--- config.mk ---
export PLATFORM = ihp-sg13g2
export DESIGN_NAME = multi_cycle_shift_unit
export DESIGN_NICKNAME = d
export VERILOG_FILES = /design/src/rtl/multi_cycle_shift_unit.sv
export SDC_FILE = /design/constraint.sdc
export NUM_CORES = 1
export LEC_CHECK = 0
export ABC_AREA = 1
export BUFFER_PORTS_ARGS = -buffer_cell sg13g2_buf_2
export CAP_MARGIN = 20
export CORE_MARGIN = 17
export CORE_UTILIZATION = 60
export CTS_BUF_LIST = sg13g2_buf_8
export DETAILED_ROUTE_END_ITERATION = 12
export GPL_ROUTABILITY_DRIVEN = 0
export PLACE_DENSITY = 0.8
export SYNTH_ARGS = -nofsm -noshare
export SYNTH_HDL_FRONTEND = slang
export SYNTH_SLANG_ARGS = --single-unit
--- constraint.sdc ---
create_clock -name CLK -period 1.7 [get_ports CLK]
set_input_delay 0.51 -clock CLK [delete_from_list [all_inputs] [get_ports CLK]]
set_output_delay 0.51 -clock CLK [all_outputs]
set_load 0.02 [all_outputs]
--- src/rtl/multi_cycle_shift_unit.sv ---
// ---------------------------------------------------------------------------
// multi_cycle_shift_unit
//
// Sequential shift execution unit for the 8-bit ALU. It accepts an 8-bit
// shift distance and walks it down in steps of at most STEP_MAX positions.
// Each step goes through one 3-bit barrel shifter stage (LSL/LSR/ASR/ROR).
// Handshake: START is accepted in IDLE only. BUSY is high while in EXEC.
// DONE pulses for one cycle when RESULT/ZERO are updated.
//
// Optional build macro: SHIFT_EARLY_EXIT_EN
//   When defined, EXEC leaves for DONE as soon as the partial result is
//   saturated. Saturated means 8'h00 for LSL/LSR, or 8'h00/8'hFF for ASR.
//   RESULT values are the same in both builds; only the cycle count differs.
// ---------------------------------------------------------------------------
module multi_cycle_shift_unit #(
  parameter int STEP_MAX = 7
) (
  input  logic       CLK,
  input  logic       RESET_N,
  input  logic       START,
  input  logic [1:0] OPCODE,
  input  logic [7:0] DATA_IN,
  input  logic [7:0] SHIFT_AMOUNT,
  output logic       BUSY,
  output logic       DONE,
  output logic [7:0] RESULT,
  output logic       ZERO
);

  // Operation encodings as seen on OPCODE.
  localparam logic [1:0] OP_LSL = 2'b00;
  localparam logic [1:0] OP_LSR = 2'b01;
  localparam logic [1:0] OP_ASR = 2'b10;
  localparam logic [1:0] OP_ROR = 2'b11;

  // Per-cycle step limit. It is clamped to the 1..7 reach of a 3-bit shifter,
  // so an out-of-range parameter cannot wrap the step width.
  localparam int STEP_CLAMP = (STEP_MAX < 1) ? 1 : ((STEP_MAX > 7) ? 7 : STEP_MAX);
  localparam logic [7:0] STEP_LIMIT = 8'(STEP_CLAMP);

  typedef enum logic [1:0] {
    ST_IDLE = 2'b00,
    ST_EXEC = 2'b01,
    ST_DONE = 2'b10
  } state_t;

  // One barrel-shifter stage: shift value by k (0..7) positions according to op.
  function automatic logic [7:0] shift_step(
    input logic [7:0] value,
    input logic [1:0] op,
    input logic [2:0] k
  );
    logic [7:0] res;
    logic [3:0] back;
    res  = value;
    back = 4'd8 - {1'b0, k};
    case (op)
      OP_LSL: res = value << k;
      OP_LSR: res = value >> k;
      OP_ASR: res = $unsigned($signed(value) >>> k);
      OP_ROR: begin
        if (k == 3'd0) begin
          res = value;
        end else begin
          res = (value >> k) | (value << back);
        end
      end
      default: res = value;
    endcase
    return res;
  endfunction

`ifdef SHIFT_EARLY_EXIT_EN
  // Further shifting cannot change a saturated value, so the remaining
  // distance can be dropped. ROR never saturates.
  function automatic logic is_saturated(
    input logic [7:0] value,
    input logic [1:0] op
  );
    logic sat;
    sat = 1'b0;
    case (op)
      OP_LSL:  sat = (value == 8'h00);
      OP_LSR:  sat = (value == 8'h00);
      OP_ASR:  sat = (value == 8'h00) || (value == 8'hFF);
      OP_ROR:  sat = 1'b0;
      default: sat = 1'b0;
    endcase
    return sat;
  endfunction
`endif

  // Control and datapath state.
  state_t     state_r;
  state_t     state_s;
  logic [7:0] work_r;
  logic [7:0] rem_r;
  logic [1:0] op_r;

  // Output registers.
  logic       busy_r;
  logic       done_r;
  logic [7:0] result_r;
  logic       zero_r;

  // Per-cycle datapath values.
  logic [2:0] step_s;
  logic [7:0] shifted_s;
  logic [7:0] rem_left_s;
  logic       finish_s;

  // Step size, shifted value and the finish condition for the current EXEC cycle.
  always_comb begin
    step_s     = 3'd0;
    shifted_s  = work_r;
    rem_left_s = rem_r;
    finish_s   = 1'b0;
    if (rem_r < STEP_LIMIT) begin
      step_s = rem_r[2:0];
    end else begin
      step_s = STEP_LIMIT[2:0];
    end
    shifted_s  = shift_step(work_r, op_r, step_s);
    rem_left_s = rem_r - {5'd0, step_s};
`ifdef SHIFT_EARLY_EXIT_EN
    finish_s   = (rem_left_s == 8'd0) || is_saturated(shifted_s, op_r);
`else
    finish_s   = (rem_left_s == 8'd0);
`endif
  end

  // Next-state logic for the IDLE -> EXEC -> DONE -> IDLE sequence.
  always_comb begin
    state_s = state_r;
    case (state_r)
      ST_IDLE: begin
        if (START) begin
          state_s = ST_EXEC;
        end else begin
          state_s = ST_IDLE;
        end
      end
      ST_EXEC: begin
        if (finish_s) begin
          state_s = ST_DONE;
        end else begin
          state_s = ST_EXEC;
        end
      end
      ST_DONE: state_s = ST_IDLE;
      default: state_s = ST_IDLE;
    endcase
  end

  // State register. Reset wins over everything, including an operation in flight.
  always_ff @(posedge CLK) begin
    if (!RESET_N) begin
      state_r <= ST_IDLE;
    end else begin
      state_r <= state_s;
    end
  end

  // Capture the operands in IDLE and advance the working value/remaining distance in EXEC.
  always_ff @(posedge CLK) begin
    if (!RESET_N) begin
      work_r <= 8'h00;
      rem_r  <= 8'h00;
      op_r   <= 2'b00;
    end else begin
      case (state_r)
        ST_IDLE: begin
          if (START) begin
            work_r <= DATA_IN;
            op_r   <= OPCODE;
            // Rotation is periodic in 8, so only the low three bits matter.
            if (OPCODE == OP_ROR) begin
              rem_r <= {5'd0, SHIFT_AMOUNT[2:0]};
            end else begin
              rem_r <= SHIFT_AMOUNT;
            end
          end else begin
            work_r <= work_r;
            op_r   <= op_r;
            rem_r  <= rem_r;
          end
        end
        ST_EXEC: begin
          work_r <= shifted_s;
          rem_r  <= rem_left_s;
        end
        default: begin
          work_r <= work_r;
          rem_r  <= rem_r;
          op_r   <= op_r;
        end
      endcase
    end
  end

  // Registered handshake flags follow the next state. RESULT/ZERO load on the edge into DONE.
  always_ff @(posedge CLK) begin
    if (!RESET_N) begin
      busy_r   <= 1'b0;
      done_r   <= 1'b0;
      result_r <= 8'h00;
      zero_r   <= 1'b1;
    end else begin
      busy_r <= (state_s == ST_EXEC);
      done_r <= (state_s == ST_DONE);
      if ((state_r == ST_EXEC) && finish_s) begin
        result_r <= shifted_s;
        zero_r   <= (shifted_s == 8'h00);
      end else begin
        result_r <= result_r;
        zero_r   <= zero_r;
      end
    end
  end

  assign BUSY   = busy_r;
  assign DONE   = done_r;
  assign RESULT = result_r;
  assign ZERO   = zero_r;

endmodule

# Word-level counts from Yosys, hierarchy flattened
# Cells that the tools add are included.
# W data, S select, Z words.
word_totals:
  register_bits: 31
  inputBits: 21
classes:
  addsub: 2
  n_lt_le_gt_ge: 1
  eq_ne: 8
  shift: 4
  muxes: 11
  bitwise_logic: 1
  n_reduce_logical: 9
ops:
  columns: ["cell", "n"]
  rows:
  - ["$mux W8", 4]
  - ["$pmux W8 S2", 2]
  - ["$pmux W8 S4", 1]
  - ["$logic_not A8 Y1", 2]
  - ["$eq A2 B2 Y1 const B", 4]
  - ["$lt A8 B3 Y1 const B", 1]
  - ["$or A8 B8 Y8", 1]
  - ["$shl A8 B3 Y8", 1]
  - ["$shl A8 B4 Y8", 1]
  - ["$shr A8 B3 Y8", 1]
  - ["$sshr A8 B3 Y8", 1]
  - ["$sub A8 B3 Y8", 1]
  - ["$eq A2 B1 Y1 const B", 3]
  - ["$logic_not A2 Y1", 2]
  - ["$pmux W2 S2", 1]
  - ["$reduce_and A2 Y1", 2]
  - ["$sub A4 B3 Y4 const A", 1]
  - ["$logic_not A3 Y1", 1]
  - ["$mux W3", 1]
  - ["$mux W2", 1]
  - ["$ne A2 B2 Y1 const B", 1]
  - ["$reduce_bool A2 Y1", 1]
  - ["$logic_and A1 B1 Y1", 1]
  - ["$mux W1", 1]

# Longest topological paths before layout
# Gate-level depths: netlist (run 1).
depth:
  word_depth: 8
  depth_mapped: 15

# Worst setup path after synthesis (run 1)
# Ideal clock, no wire load.
synth_timing:
  path_kind: "reg2reg"
  startpoint: "register rem_r[6]"
  endpoint: "register zero_r, in the netlist ZERO"
  setup_time_ns: 0.118
  arrival_time_ns: 1.330
  slack_ns: 0.252
  stages_incl_launch_ff: 13
  n_path_buf: 1
  cell_sequence: "dfrbpq_1 > nor3_2 > nand2_2 > nor2_2 > buf_8 > nand3_1 > nand3b_1 > nand3_1 > nor2_1 > nand2_1 > nor2b_1 > nand2_1 > nand2_1"
synth_via:
  elab_chain_cells: 8
  word_cells_on_any_way: 15
synth_rtl:
  columns: ["item", "line_no", "source"]
  rows:
  - ["start: declaration", "97", "logic [7:0] rem_r;"]
  - ["start signal: assignment", "178", "rem_r <= {5'd0, SHIFT_AMOUNT[2:0]};"]
  - ["start signal: assignment", "185", "rem_r <= rem_r;"]
  - ["start signal: assignment", "190", "rem_r <= rem_left_s;"]
  - ["$lt A8 B3 Y1", "118", "if (rem_r < STEP_LIMIT) begin"]
  - ["$mux W3", "118", null]
  - ["$sub A4 B3 Y4", "56", "back = 4'd8 - {1'b0, k};"]
  - ["$shl A8 B4 Y8", "65", "res = (value >> k) | (value << back);"]
  - ["$or A8 B8 Y8", "65", null]
  - ["$mux W8", "62", "if (k == 3'd0) begin"]
  - ["$pmux W8 S4", "57", "case (op)"]
  - ["$logic_not A8 Y1", "213", "zero_r <= (shifted_s == 8'h00);"]
  - ["end signal: assignment", "213", null]
  - ["end signal: assignment", "216", "zero_r <= zero_r;"]
  - ["end: declaration", "104", "logic zero_r;"]
# Several ways; a longest one is shown, not always the timed one.
# A chain may end at the register's enable or synchronous reset.

# Worst setup path after layout (run 1)
layout_timing:
  startpoint: "register rem_r[5]"
  endpoint: "register zero_r, in the netlist ZERO"
# Same word-level chain as after synthesis.

==> impl.org, run 1 <==
** Finish
- Count of inserted antenna diode cells :: 0
- For this run, the post-layout net count is 459.
- The filler cells instantiated in the layout total 335.
- In the final layout, the multi-input gates occupy 2350 um^2.
- Summing all flip-flop and latch instances after layout gives 1420 um^2.
- Area growth, synth to finish :: 21.9%
- Fraction of layout cells with a size suffix above 1 :: 14.6%

** Critical path
- The worst setup path is captured at a flop.
- STA puts the critical path data arrival time at 1.66 ns.
- Setup Crit Path Kind :: reg -> reg
- STA puts the critical path data required time at 1.75 ns.
- The cell that appears most often on the critical path is sg13g2_nand2_1.
- Maximum single-stage delay on the critical path :: 0.19 ns
- Chain of cells forming the critical path :: nor3_2, nand2_2, nor2_2, buf_1, nand3_1, nand3_1, nand2_1, nor2_2, nand2_2, nor2_1, nor2b_1, nand2_1, nand2_1
- Critical-path cell with the highest stage delay :: sg13g2_dfrbpq_1
- Maximum fanout along the worst path :: 6
- Sort of element at the start of the critical path :: flop

** Synthesis
- The mapped netlist covers 4070 um^2.
- Counting flops and latches in the post-synthesis netlist gives 29.
- Ranking of synthesized cells by area :: sg13g2_dfrbpq_1 35%, sg13g2_nand2_1 16%, sg13g2_nand3_1 10%, sg13g2_a21oi_1 7.6%, sg13g2_nor2_1 5.0%
- In this run the mean area of a mapped cell was 11.9 um^2.
- Yosys top cell by area :: sg13g2_dfrbpq_1
- Cells after synthesis :: 341
- The top cell type by area accounts for 34.9% of the synthesized area.
- Number of distinct library cells after synthesis :: 29
- Warning count from the yosys run :: 1
- Register area share after synthesis :: 34.9%

** Timing
- Slew Limit Fails :: 0
- Worst clock skew on the final layout :: 0.00156 ns
- For the finished layout, the period the worst path requires is 1.61 ns.
- Aggregate negative setup slack :: 0 ns
- The worst pin sits at a relative slew slack of 91.2%.
- Setup violations remaining at the end of the flow were counted as 0.
- At the pin with the least slew margin, the transition time is 0.222 ns.
- Max-fanout violation count :: 0
- Max Fclk :: 0.622 GHz
- Setup repair after global routing could not meet its margin everywhere.
- Least setup slack across all paths after layout :: 0.0922 ns
- The final-report hold violation count came to 0.
- Final period util :: 94.6%

** Placement
- Detailed-placement wirelength estimate :: 7890 um
- Worst slack, placed :: 0.136 ns
- Number of port buffers :: 31

** GRT
- Global-route wire length before repair :: 15700 um
- Entering global routing, the biggest net connects 9 pins.
- The number of antenna violations at the first check in global routing is 0.
- Vias in the first global route :: 2552
- Across every metal layer, demand over resource in global routing totals 10.2%.
- Overflow after GRT :: 0

** Floorplan
- Initial standard-cell utilization of the core :: 62.5%
- 32 I/O pins were placed.
- Die Width :: 116 um
- Die ar. :: 13500 um^2
- Die height :: 116 um
- Inserted tap cell count :: 0
- Core Box Area :: 6520 um^2
- Standard-cell rows :: 21

** Clock tree
- Number of CTS-inserted buffers :: 9
- Buffers inserted during post-CTS setup optimization :: 0
- CTS saw 29 sinks.
- Maximum clock path buffer count :: 2
- Clock-pin transition on the worst setup and hold timing paths :: 0.02 ns
- Hold repair after CTS inserted 0 buffers.
- Post-CTS resize count :: 0
- Clock latency on the worst-skew pair :: 0.17 ns
- TritonCTS built the clock tree.
- Max H-tree Level :: 3
- The root buffer cell chosen for the clock tree is sg13g2_buf_8.

** Job
- Max cap viols :: 0

** Power
- Maximum vdd ir drop :: 6.17 mV
- PD cells :: 510 nW/um^2
- The analysis attributes to cell leakage a power of 120 nW.

** Drt
- Final wirelength :: 9760 um
- Number of nets still failing antenna checks after routing :: 0
- After detailed routing, the Metal3 layer carries 4090 um of wire.
- Routed via count :: 2618
- Average detailed-routed wire length per instance :: 22.2 um
- Before antenna repair, the detailed router went through 4 iterations.
- For this run, design rule violations remaining after detail routing come to 0.
- DR iter-0 viols :: 215
- Summed over all nets, wire length on Metal4 after detailed routing comes to 889 um.
- In the routed layout, each cell is associated on average with a via count of 5.96.
- Wire length the detailed router placed on Metal2 :: 4780 um

** Outcome
- The run finished with clean final reports.

** Hold path
- The worst hold path belongs to the class reg -> reg.
[final timing paths]
check / startpoint / endpoint / slack [ns] / cells past startpoint
min reg2reg: RESULT[4] / RESULT[4] / 0.30 / 2
max reg2reg: rem_r[5] / ZERO / 0.09 / 13
max: rem_r[5] / ZERO / 0.09 / 13
min: RESULT[4] / RESULT[4] / 0.30 / 2
[cell type report]
class	instances	area share (%)
Clock buffer	9	4.28
Clock inverter	3	0.329
Inverter	33	3.91
Multi-Input combinational cell	269	47.4
Sequential cell	29	28.6
Tie cell	29	4.24
Timing Repair Buffer	67	11.3
[cell usage in the layout (no fill, tap or decap)]
master,Yosys,layout
sg13g2_nor3_1,7,7
sg13g2_buf_4,2,2
sg13g2_buf_1,5,33
sg13g2_dfrbpq_1,29,29
sg13g2_tiehi,1,29
sg13g2_inv_2,2,2
sg13g2_nor2_1,28,28
sg13g2_o21ai_1,16,16
sg13g2_nor2b_1,9,9
sg13g2_buf_8,1,9
sg13g2_a22oi_1,7,7
sg13g2_and3_1,1,1
sg13g2_a21oi_1,34,34
sg13g2_xor2_1,1,1
sg13g2_nor3_2,1,1
sg13g2_nand3_1,45,45
sg13g2_buf_2,1,32
sg13g2_inv_1,29,32
sg13g2_a21o_1,2,2
sg13g2_nand2_1,87,87
sg13g2_nand2_2,2,2
sg13g2_nor2b_2,3,3
sg13g2_nand3b_1,1,1
sg13g2_a221oi_1,5,5
sg13g2_nand2b_1,1,1
sg13g2_nor2_2,10,10
sg13g2_nand4_1,8,8
sg13g2_nand2b_2,1,1
sg13g2_inv_4,2,2
[sequential cells by signal, summed over array words and instances (netlist names)]
signal	flops
BUSY	1
RESULT	8
ZERO	1
op_r	2
rem_r	8
state_r	1
work_r	8
[report_power, final]
| part | internal (mW) | switching (mW) | total, mW |
|---|---|---|---|
| registers | 1.03 | 0.0517 | 1.08 |
| logic | 0.302 | 0.558 | 0.860 |
| clock network | 0.392 | 0.196 | 0.588 |
[cell families after synthesis]
logic type | share of synthesized area, %
and+or+nand+nor | 42.0
AOI/OAI and AO/OA | 15.4
buffers and inverters | 7.18
DFF | 34.9
xor gates and xnor gates | 0.357
other | 0.178
[Yosys cell counts]
library cell / count
sg13g2_nand2_1: 87
sg13g2_nand3_1: 45
sg13g2_a21oi_1: 34
sg13g2_dfrbpq_1: 29
sg13g2_inv_1: 29
sg13g2_nor2_1: 28
sg13g2_o21ai_1: 16
sg13g2_nor2_2: 10
sg13g2_nor2b_1: 9
sg13g2_nand4_1: 8
sg13g2_a22oi_1: 7
sg13g2_nor3_1: 7
sg13g2_a221oi_1: 5
sg13g2_buf_1: 5
sg13g2_nor2b_2: 3
sg13g2_a21o_1: 2
sg13g2_buf_4: 2
sg13g2_inv_2: 2
sg13g2_inv_4: 2
sg13g2_nand2_2: 2
sg13g2_and3_1: 1
sg13g2_buf_2: 1
sg13g2_buf_8: 1
sg13g2_nand2b_1: 1
sg13g2_nand2b_2: 1
sg13g2_nand3b_1: 1
sg13g2_nor3_2: 1
sg13g2_tiehi: 1
sg13g2_xor2_1: 1
[metal layers]
layer,up-vias,share of wire [%],track usage [%]
Metal1,1336,-,-
Metal3,157,42,15.3
Metal4,0,9.1,0.978
Metal5,-,0,0
Metal2,1125,49,26.1
[metrics by stage]
stage | instances | total power, mW | area, um^2 | hold WS, ns | util (%)
6_report | 439 | 2.53 | 4960 | 0.296 | 76.2
5_1_grt | 439 | 2.67 | 4960 | 0.322 | 76.2
4_1_cts | 429 | 2.49 | 4880 | 0.299 | 74.8
3_5_place_dp | 417 | 1.89 | 4650 | 0.290 | 71.3
3_3_place_gp | 417 | 1.88 | 4650 | 0.288 | 71.3
2_1_floorplan | 369 | 1.67 | 4270 | 0.288 | -
[worst max-delay path: cells and delay by family (launching register included)]
family	cells	cell delay, ns
buf+inv	1	0.19
flops	1	0.19
simple gates	12	1.12
Power figures use the tool's default switching activity.
==> run 2: changes to the inputs <==
- CORE_UTILIZATION: 60 -> 50
- PLACE_DENSITY: 0.8 -> 0.68
==> run 2 against run 1 <==
Worst setup slack better by 0.023 ns. Via count is 1.2% higher. Largest cell class unchanged. Register-to-register slack gained 0.02 ns. Core utilization decreased by 12 points. Combinational power is 3.5% higher. Final cell count grew 0.68%. Sequential cell count did not move. Clock skew rose by 0.0020 ns. Highest routed layer unchanged. Sequential power about the same. Global-route usage fell by 1.2 points. Power is 1.5% higher.
==> impl.org, run 2 (synthesized netlist as in run 1, its figures left out) <==
** Finish
- Final design utilization :: 64.2% (was 76.2%)
- The total inserted antenna cells was 0 (unchanged).
- The relative area change from synthesis to final layout came to 23.0% (was 21.9%).
- Fillers :: 477 (was 335)
- Most frequent standard cell in the layout excluding fill and tap cells :: sg13g2_nand2_1 (unchanged)
- Fraction of layout cells with a size suffix above 1 :: 15.6% (was 14.6%)
- Total number of nets in the final design :: 462 (was 459)
- Top library cells by usage in the layout, fill and taps aside: 84 x sg13g2_nand2_1, 45 x sg13g2_nand3_1, 36 x sg13g2_buf_1 (was 87 x sg13g2_nand2_1, 45 x sg13g2_nand3_1, 34 x sg13g2_a21oi_1).
- The non-filler instance count after layout came to 442 (was 439).

** Power
- Maximum vdd ir drop :: 7.41 mV (was 6.17 mV)
- The portion of total power attributed to sequential cells was 42.2% (was 42.8%).
- Leak Pwr :: 187 nW (was 120 nW)
- The combinational power share came to 34.6% (was 34.0%).
- The switching share of total power is 32.0% (was 31.8%).
- PnR Total Power :: 2.57 mW (was 2.53 mW)
- The net switching power came to 822 uW (was 806 uW).
- Cell Int Power :: 1.75 mW (was 1.73 mW)
- The clock network fraction of design power was 23.2% (about the same).
- PD cells :: 513 nW/um^2 (was 510 nW/um^2)

** Placement
- Detailed-placement wirelength estimate :: 7880 um (was 7890 um)
- Placed cells :: 416 (was 417)
- Number of port buffers :: 31 (unchanged)
- Worst slack, placed :: 0.0606 ns (was 0.136 ns)

** Timing
- Max-fanout violation count :: 0 (unchanged)
- Post-route minimum period :: 1.58 ns (was 1.61 ns)
- Final Hold Violating Endpoints :: 0 (unchanged)
- The post-layout worst setup margin was 0.115 ns (was 0.0922 ns).
- Max transition margin :: 89.0% (was 91.2%)
- Slew Limit Fails :: 0 (unchanged)
- Worst clock skew on the final layout :: 0.00355 ns (was 0.00156 ns)
- # setup viols final :: 0 (unchanged)
- Aggregate negative setup slack :: 0 ns (unchanged)
- The transition at the pin with the smallest max-transition slack is 0.277 ns (was 0.222 ns).
- Final period util :: 93.2% (was 94.6%)
- Max Fclk :: 0.631 GHz (was 0.622 GHz)

** Drt
- The total length of routed wires was 9680 um (was 9760 um).
- Wire length the detailed router placed on Metal2 :: 4710 um (was 4780 um)
- Detailed-route vias per instance :: 5.99 (was 5.96)
- Post-route DRC violation count :: 0 (unchanged)
- The routed length per instance came to 21.9 um (was 22.2 um).
- Routed via count :: 2649 (was 2618)
- DR iter-0 viols :: 212 (was 215)
- The Metal4 wirelength from detailed routing came to 695 um (was 889 um).
- The remaining number of nets flagged by the antenna check after routing came to 0 (unchanged).
- The routed length on Metal3 was 4280 um (was 4090 um).
- The number of iterations in the first detailed-routing pass came to 4 (unchanged).

** GRT
- Global-route wire length before repair :: 15400 um (was 15700 um)
- The via count of the first global-routing pass is 2533 (was 2552).
- Number of antenna violations at the first check in global routing :: 0 (unchanged)
- The residual overflow from global routing came to 0 (unchanged).
- Total routing usage reported by global routing :: 8.98% (was 10.2%)
- Largest net degree at the start of global routing :: 9 (unchanged)

** Critical path
- The register-to-register setup slack was 0.12 ns (was 0.09 ns).
- The top fanout value on the critical path came to 8 (was 6).
- Critical-path cell with the highest stage delay :: sg13g2_dfrbpq_1 (unchanged)
- Sort of element at the start of the critical path :: flop (unchanged)
- The data required time of the worst path came to 1.75 ns (about the same).
- The start point of the critical path is rem_r[6] (was rem_r[5]).
- The endpoint class of the critical path was a flop (unchanged).
- Cell repeated most along the worst path :: sg13g2_nand2_1 (unchanged)
- The length in cells of the worst reg-to-reg path is 15 (was 13).
- Chain of cells forming the critical path :: nor3_2, nand2_2, buf_1, nor2b_2, inv_2, nand2_1, nand2_1, nand2_1, nand2_1, nand2_1, nand2_2, nor2_1, nor2b_1, nand2_1, nand2_1 (was nor3_2, nand2_2, nor2_2, buf_1, nand3_1, nand3_1, nand2_1, nor2_2, nand2_2, nor2_1, nor2b_1, nand2_1, nand2_1)
- The worst path arrival time was 1.64 ns (was 1.66 ns).
- Maximum single-stage delay on the critical path :: 0.20 ns (was 0.19 ns)
- Worst flop-to-flop path endpoint :: ZERO (unchanged)
- Critical register-to-register path startpoint :: rem_r[6] (was rem_r[5])
- The class of the most critical setup path is reg -> reg (unchanged).
- Endpoint of the worst setup timing path :: ZERO (unchanged)

** Hold path
- The type of the most critical hold path was reg -> reg (unchanged).

** Clock tree
- Number of CTS-inserted buffers :: 9 (unchanged)
- Number of sinks on the clock net :: 29 (unchanged)
- Clock latency on the worst-skew pair :: 0.17 ns (about the same)
- Maximum clock path buffer count :: 2 (unchanged)
- CTS tree :: done (unchanged)
- CTS hold repair buffers :: 0 (unchanged)
- Root buffer cell :: sg13g2_buf_8 (unchanged)
- Max H-tree Level :: 3 (unchanged)
- Clock-pin transition on the worst setup and hold timing paths :: 0.03 ns (was 0.02 ns)

** Floorplan
- Total I/O pin count :: 32 (unchanged)
- The chip height was 124 um (was 116 um).
- The number of standard-cell rows in the floorplan came to 23 (was 21).
- The area inside the core boundary was 7800 um^2 (was 6520 um^2).
- Initial standard-cell utilization of the core :: 52.2% (was 62.5%)
- Die ar. :: 15400 um^2 (was 13500 um^2)
- Inserted tap cell count :: 0 (unchanged)
- Die Width :: 124 um (was 116 um)

** Outcome
- Result of the run :: finished clean (unchanged)

** Job
- Max cap viols :: 0 (unchanged)
-- run 2: cell types whose count changed in the layout (fill, tap and decap cells not counted) --
| cell | delta |
|---|---|
| sg13g2_buf_1 | +3 |
| sg13g2_nand2_1 | -3 |
| sg13g2_nand2_2 | +3 |
| sg13g2_buf_4 | -2 |
| sg13g2_nor2_1 | -2 |
| sg13g2_nor2_2 | +2 |
| sg13g2_buf_2 | +1 |
| sg13g2_buf_8 | +1 |
-- run 2: timing repair --
item / in CTS / in global routing
gates resized for setup: 0 / 9
endpoints found under the setup margin: 0 / 5
setup buffers: 0 / 14
-- run 2: layout make-up --
type / instances / area, um^2 / share of cell area [%]
clock inverters: 3 / 16.3 / 0.326
repair buffers: 70 / 584 / 11.7
inverters: 33 / 194 / 3.88
flip-flops and latches: 29 / 1420 / 28.4
multi-input cells: 269 / 2370 / 47.3
tie cells: 29 / 210 / 4.20
clock buffers: 9 / 212 / 4.24
-- run 2: how the worst min path moves through the flow --
| stage | startpoint | to | cells past startpoint |
|---|---|---|---|
| global route | RESULT[7] | RESULT[7] | 2 |
| floorplan | rem_r[7] | rem_r[7] | 2 |
| finish | RESULT[4] | RESULT[4] | 2 |
| detailed placement | RESULT[4] | RESULT[4] | 2 |
| CTS | RESULT[4] | RESULT[4] | 2 |
| global placement | RESULT[4] | RESULT[4] | 2 |
-- run 2: power by group through the flow --
stage | Clock (mW) | Sequential, mW | Combinational [mW]
floorplan | 0 | 1.09 | 0.579
global placement | 0 | 1.09 | 0.813
detailed placement | 0 | 1.09 | 0.807
CTS | 0.610 | 1.09 | 0.811
global route | 0.647 | 1.09 | 0.993
finish | 0.596 | 1.08 | 0.890
-- run 2: per-layer routing --
metal   part of all wire [%]  vias up  track usage [%]
Metal5                     0        -                0
Metal1                     -     1348                -
Metal2                    49     1202             22.3
Metal4                   7.2        0            0.524
Metal3                    44       99             14.2
-- run 2: through the flow --
step | area (um^2) | hold WS, ns
finish | 5010 | 0.299
global route | 5010 | 0.317
CTS | 4870 | 0.302
detailed placement | 4640 | 0.294
global placement | 4640 | 0.291
floorplan | 4270 | 0.288
-- run 2: critical path: cells and delay by family (launching register included) --
kind	cells	cell delay [ns]
and+or+nand+nor	13	1.02
buffers and inverters	2	0.22
DFF	1	0.20
==> run 3: changes to the inputs <==
- CORE_UTILIZATION: 50 -> 54
- PLACE_DENSITY: 0.68 -> 0.73
==> run 3 against run 2 <==
Non-clock buffer count increased by 3. Hold slack worse by 0.0011 ns. Critical endpoint unchanged. First-iteration DRC count is 10% lower. Clock skew decreased by 0.00057 ns. Wire length grew 3.9%. Critical path depth down 3. Highest routed layer is now Metal5. Via count about the same. Maximum frequency rose by 0.86%.
==> impl.org, run 3 (synthesized netlist as in run 1, its figures left out) <==
** Floorplan
- The number of standard-cell rows in the floorplan was 22 (was 23).
- The horizontal extent of the die came to 121 um (was 124 um).
- Initial standard-cell utilization of the core :: 56.7% (was 52.2%)
- The chip height came to 121 um (was 124 um).
- The area inside the core boundary came to 7190 um^2 (was 7800 um^2).
- The die footprint is 14600 um^2 (was 15400 um^2).
- Inserted tap cell count :: 0 (unchanged)
- Total I/O pin count :: 32 (unchanged)

** Hold path
- The number of cells traversed by the worst hold path was 2 (unchanged).
- The type of the most critical hold path is reg -> reg (unchanged).
- The worst hold endpoint is RESULT[4] (unchanged).
- The beginning of the worst hold path is RESULT[4] (unchanged).

** Timing
- The fmax came to 0.636 GHz (was 0.631 GHz).
- Hold_ws :: 0.298 ns (was 0.299 ns)
- Max transition margin :: 90.4% (was 89.0%)
- Least-Margin Pin Slew :: 0.242 ns (was 0.277 ns)
- The final-report hold violation count was 0 (unchanged).
- Slew Limit Fails :: 0 (unchanged)
- Final period util :: 92.4% (was 93.2%)
- Post-route minimum period :: 1.57 ns (was 1.58 ns)
- The total setup violations reported at the end of the flow was 0 (unchanged).
- The worst clock skew on the final layout was 0.00298 ns (was 0.00355 ns).
- The sum of negative setup slack is 0 ns (unchanged).
- The max-fanout violation count was 0 (unchanged).

** Drt
- The routed length per instance came to 22.6 um (was 21.9 um).
- The remaining number of nets flagged by the antenna check after routing came to 0 (unchanged).
- The via density per instance is 5.95 (was 5.99).
- Routed via count :: 2648 (was 2649)
- Detailed Routing Iterations Pass 1 :: 4 (unchanged)
- The number of DRC markers after the initial detailed-route iteration came to 190 (was 212).
- The DRC violation count after routing was 0 (unchanged).
- Final wirelength :: 10100 um (was 9680 um)

** Job
- The max capacitance violation total came to 0 (unchanged).

** Critical path
- The register-to-register setup slack came to 0.13 ns (was 0.12 ns).
- Maximum fanout along the worst path :: 6 (was 8)
- Worst flop-to-flop path endpoint :: ZERO (unchanged)
- The endpoint class of the critical path is a flop (unchanged).
- The length in cells of the worst reg-to-reg path came to 12 (was 15).
- The worst path arrival time is 1.62 ns (was 1.64 ns).
- The critical register-to-register path startpoint is rem_r[5] (was rem_r[6]).
- Maximum single-stage delay on the critical path :: 0.19 ns (was 0.20 ns)
- The critical path launch point type is a flop (unchanged).
- Worst EP required :: 1.75 ns (about the same)
- The combined buffer and inverter count along the critical path is 2 (unchanged).
- Chain of cells forming the critical path: nor3_2, nand2_2, nor2_2, buf_2, buf_1, and3_1, nor3_1, a21oi_1, nand2_2, nor2_1, nand2_1, nand2_1 (was nor3_2, nand2_2, buf_1, nor2b_2, inv_2, nand2_1, nand2_1, nand2_1, nand2_1, nand2_1, nand2_2, nor2_1, nor2b_1, nand2_1, nand2_1).
- Setup Crit Path Kind :: reg -> reg (unchanged)
- The category of cells accounting for the largest share of critical-path delay is simple AND/OR/NAND/NOR gates (unchanged).
- The cell with the largest stage delay on the worst path was sg13g2_dfrbpq_1 (unchanged).

** Clock tree
- CTS hold repair buffers :: 0 (unchanged)
- Number of sinks on the clock net :: 29 (unchanged)
- Clock latency on the worst-skew pair :: 0.17 ns (about the same)
- Max H-tree Level :: 3 (unchanged)
- The CTS clock-pin slew for the worst setup and hold paths is 0.02 ns (was 0.03 ns).
- The CTS tree is done (unchanged).
- The CTS root buffer is sg13g2_buf_8 (unchanged).
- Maximum clock path buffer count :: 2 (unchanged)
- The number of buffers created by CTS is 9 (unchanged).

** Finish
- Fraction of layout cells with a size suffix above 1 :: 18.0% (was 15.6%)
- Fillers :: 406 (was 477)
- Area growth, synth to finish :: 24.6% (was 23.0%)
- Count of inserted antenna diode cells :: 0 (unchanged)
- Final design utilization :: 70.6% (was 64.2%)
- Top library cells by usage in the layout, fill and taps aside :: 77 x sg13g2_nand2_1, 45 x sg13g2_nand3_1, 36 x sg13g2_buf_1 (was 84 x sg13g2_nand2_1, 45 x sg13g2_nand3_1, 36 x sg13g2_buf_1)
- The final-stage net count is 465 (was 462).
- Post-route cell area :: 5070 um^2 (was 5010 um^2)
- The most frequent standard cell in the layout excluding fill and tap cells was sg13g2_nand2_1 (unchanged).

** GRT
- Largest net degree at the start of global routing :: 9 (unchanged)
- Vias in the first global route :: 2615 (was 2533)
- Number of antenna violations at the first check in global routing :: 0 (unchanged)
- The total global routing track utilization was 9.94% (was 8.98%).
- The residual overflow from global routing came to 0 (unchanged).
- Global-route wire length before repair :: 16000 um (was 15400 um)

** Power
- The leakage power total is 151 nW (was 187 nW).
- PD cells :: 513 nW/um^2 (about the same)
- The power after layout was 2.60 mW (was 2.57 mW).
- The highest ir drop seen on vdd came to 5.55 mV (was 7.41 mV).

** Placement
- Detailed-placement wirelength estimate :: 8090 um (was 7880 um)
- The placement-stage cell area came to 4670 um^2 (was 4640 um^2).
- Number of port buffers :: 31 (unchanged)

** Outcome
- Result of the run: finished clean (unchanged).
[run 3: cell count changes in the layout (fill, tap and decap cells not counted)]
cell	delta
sg13g2_nor2b_1	-1
sg13g2_buf_4	+1
sg13g2_inv_2	-1
sg13g2_nand2_2	+7
sg13g2_buf_2	+2
sg13g2_nand2_1	-7
sg13g2_inv_4	+1
sg13g2_nor2b_2	+1
[run 3: per-layer routing]
layer,vias to the layer above,wire length [um],GRT usage (%)
Metal1,1348,-,-
Metal2,1191,5010,24.8
Metal3,107,4450,15.7
Metal4,2,595,0.292
Metal5,-,7,0
[run 3: how the worst max path moves through the flow]
stage | startpoint | endpoint | depth (start not counted)
after floorplan | rem_r[6] | ZERO | 12
after global placement | rem_r[6] | ZERO | 13
after detailed placement | rem_r[6] | ZERO | 13
after CTS | rem_r[6] | ZERO | 13
after global routing | rem_r[5] | ZERO | 14
final | rem_r[5] | ZERO | 12
[run 3: worst register-to-register path, stage by stage (launching register included)]
cell and delay (ns):
sg13g2_dfrbpq_1 0.19, sg13g2_nor3_2 0.15, sg13g2_nand2_2 0.15, sg13g2_nor2_2 0.13
sg13g2_buf_2 0.13, sg13g2_buf_1 0.14, sg13g2_and3_1 0.16, sg13g2_nor3_1 0.04
sg13g2_a21oi_1 0.09, sg13g2_nand2_2 0.10, sg13g2_nor2_1 0.08, sg13g2_nand2_1 0.07
sg13g2_nand2_1 0.04
[run 3: power by group]
group | switching [mW] | internal (mW) | total, mW
Sequential | 0.0534 | 1.03 | 1.09
Combinational | 0.583 | 0.336 | 0.919
Clock | 0.204 | 0.392 | 0.596
Total | 0.840 | 1.76 | 2.60
[run 3: through the flow]
step / instances / setup slack (ns)
global placement: 420 / 0.139
floorplan: 369 / 0.252
global route: 445 / -0.0272
finish: 445 / 0.129
CTS: 432 / 0.0889
detailed placement: 420 / 0.105
[run 3: cell type report]
type,instances,area [um^2],area share [%]
clock buffers,9,212,4.18
clock inverters,3,16.3,0.322
tie cells,29,210,4.15
multi-input cells,269,2400,47.3
repair buffers,73,617,12.2
flip-flops and latches,29,1420,28.0
inverters,33,198,3.90
[run 3: timing repair]
item	4_1_cts	5_1_grt
setup endpoints to repair	0	1
setup buffers	0	13
resized for setup	0	18
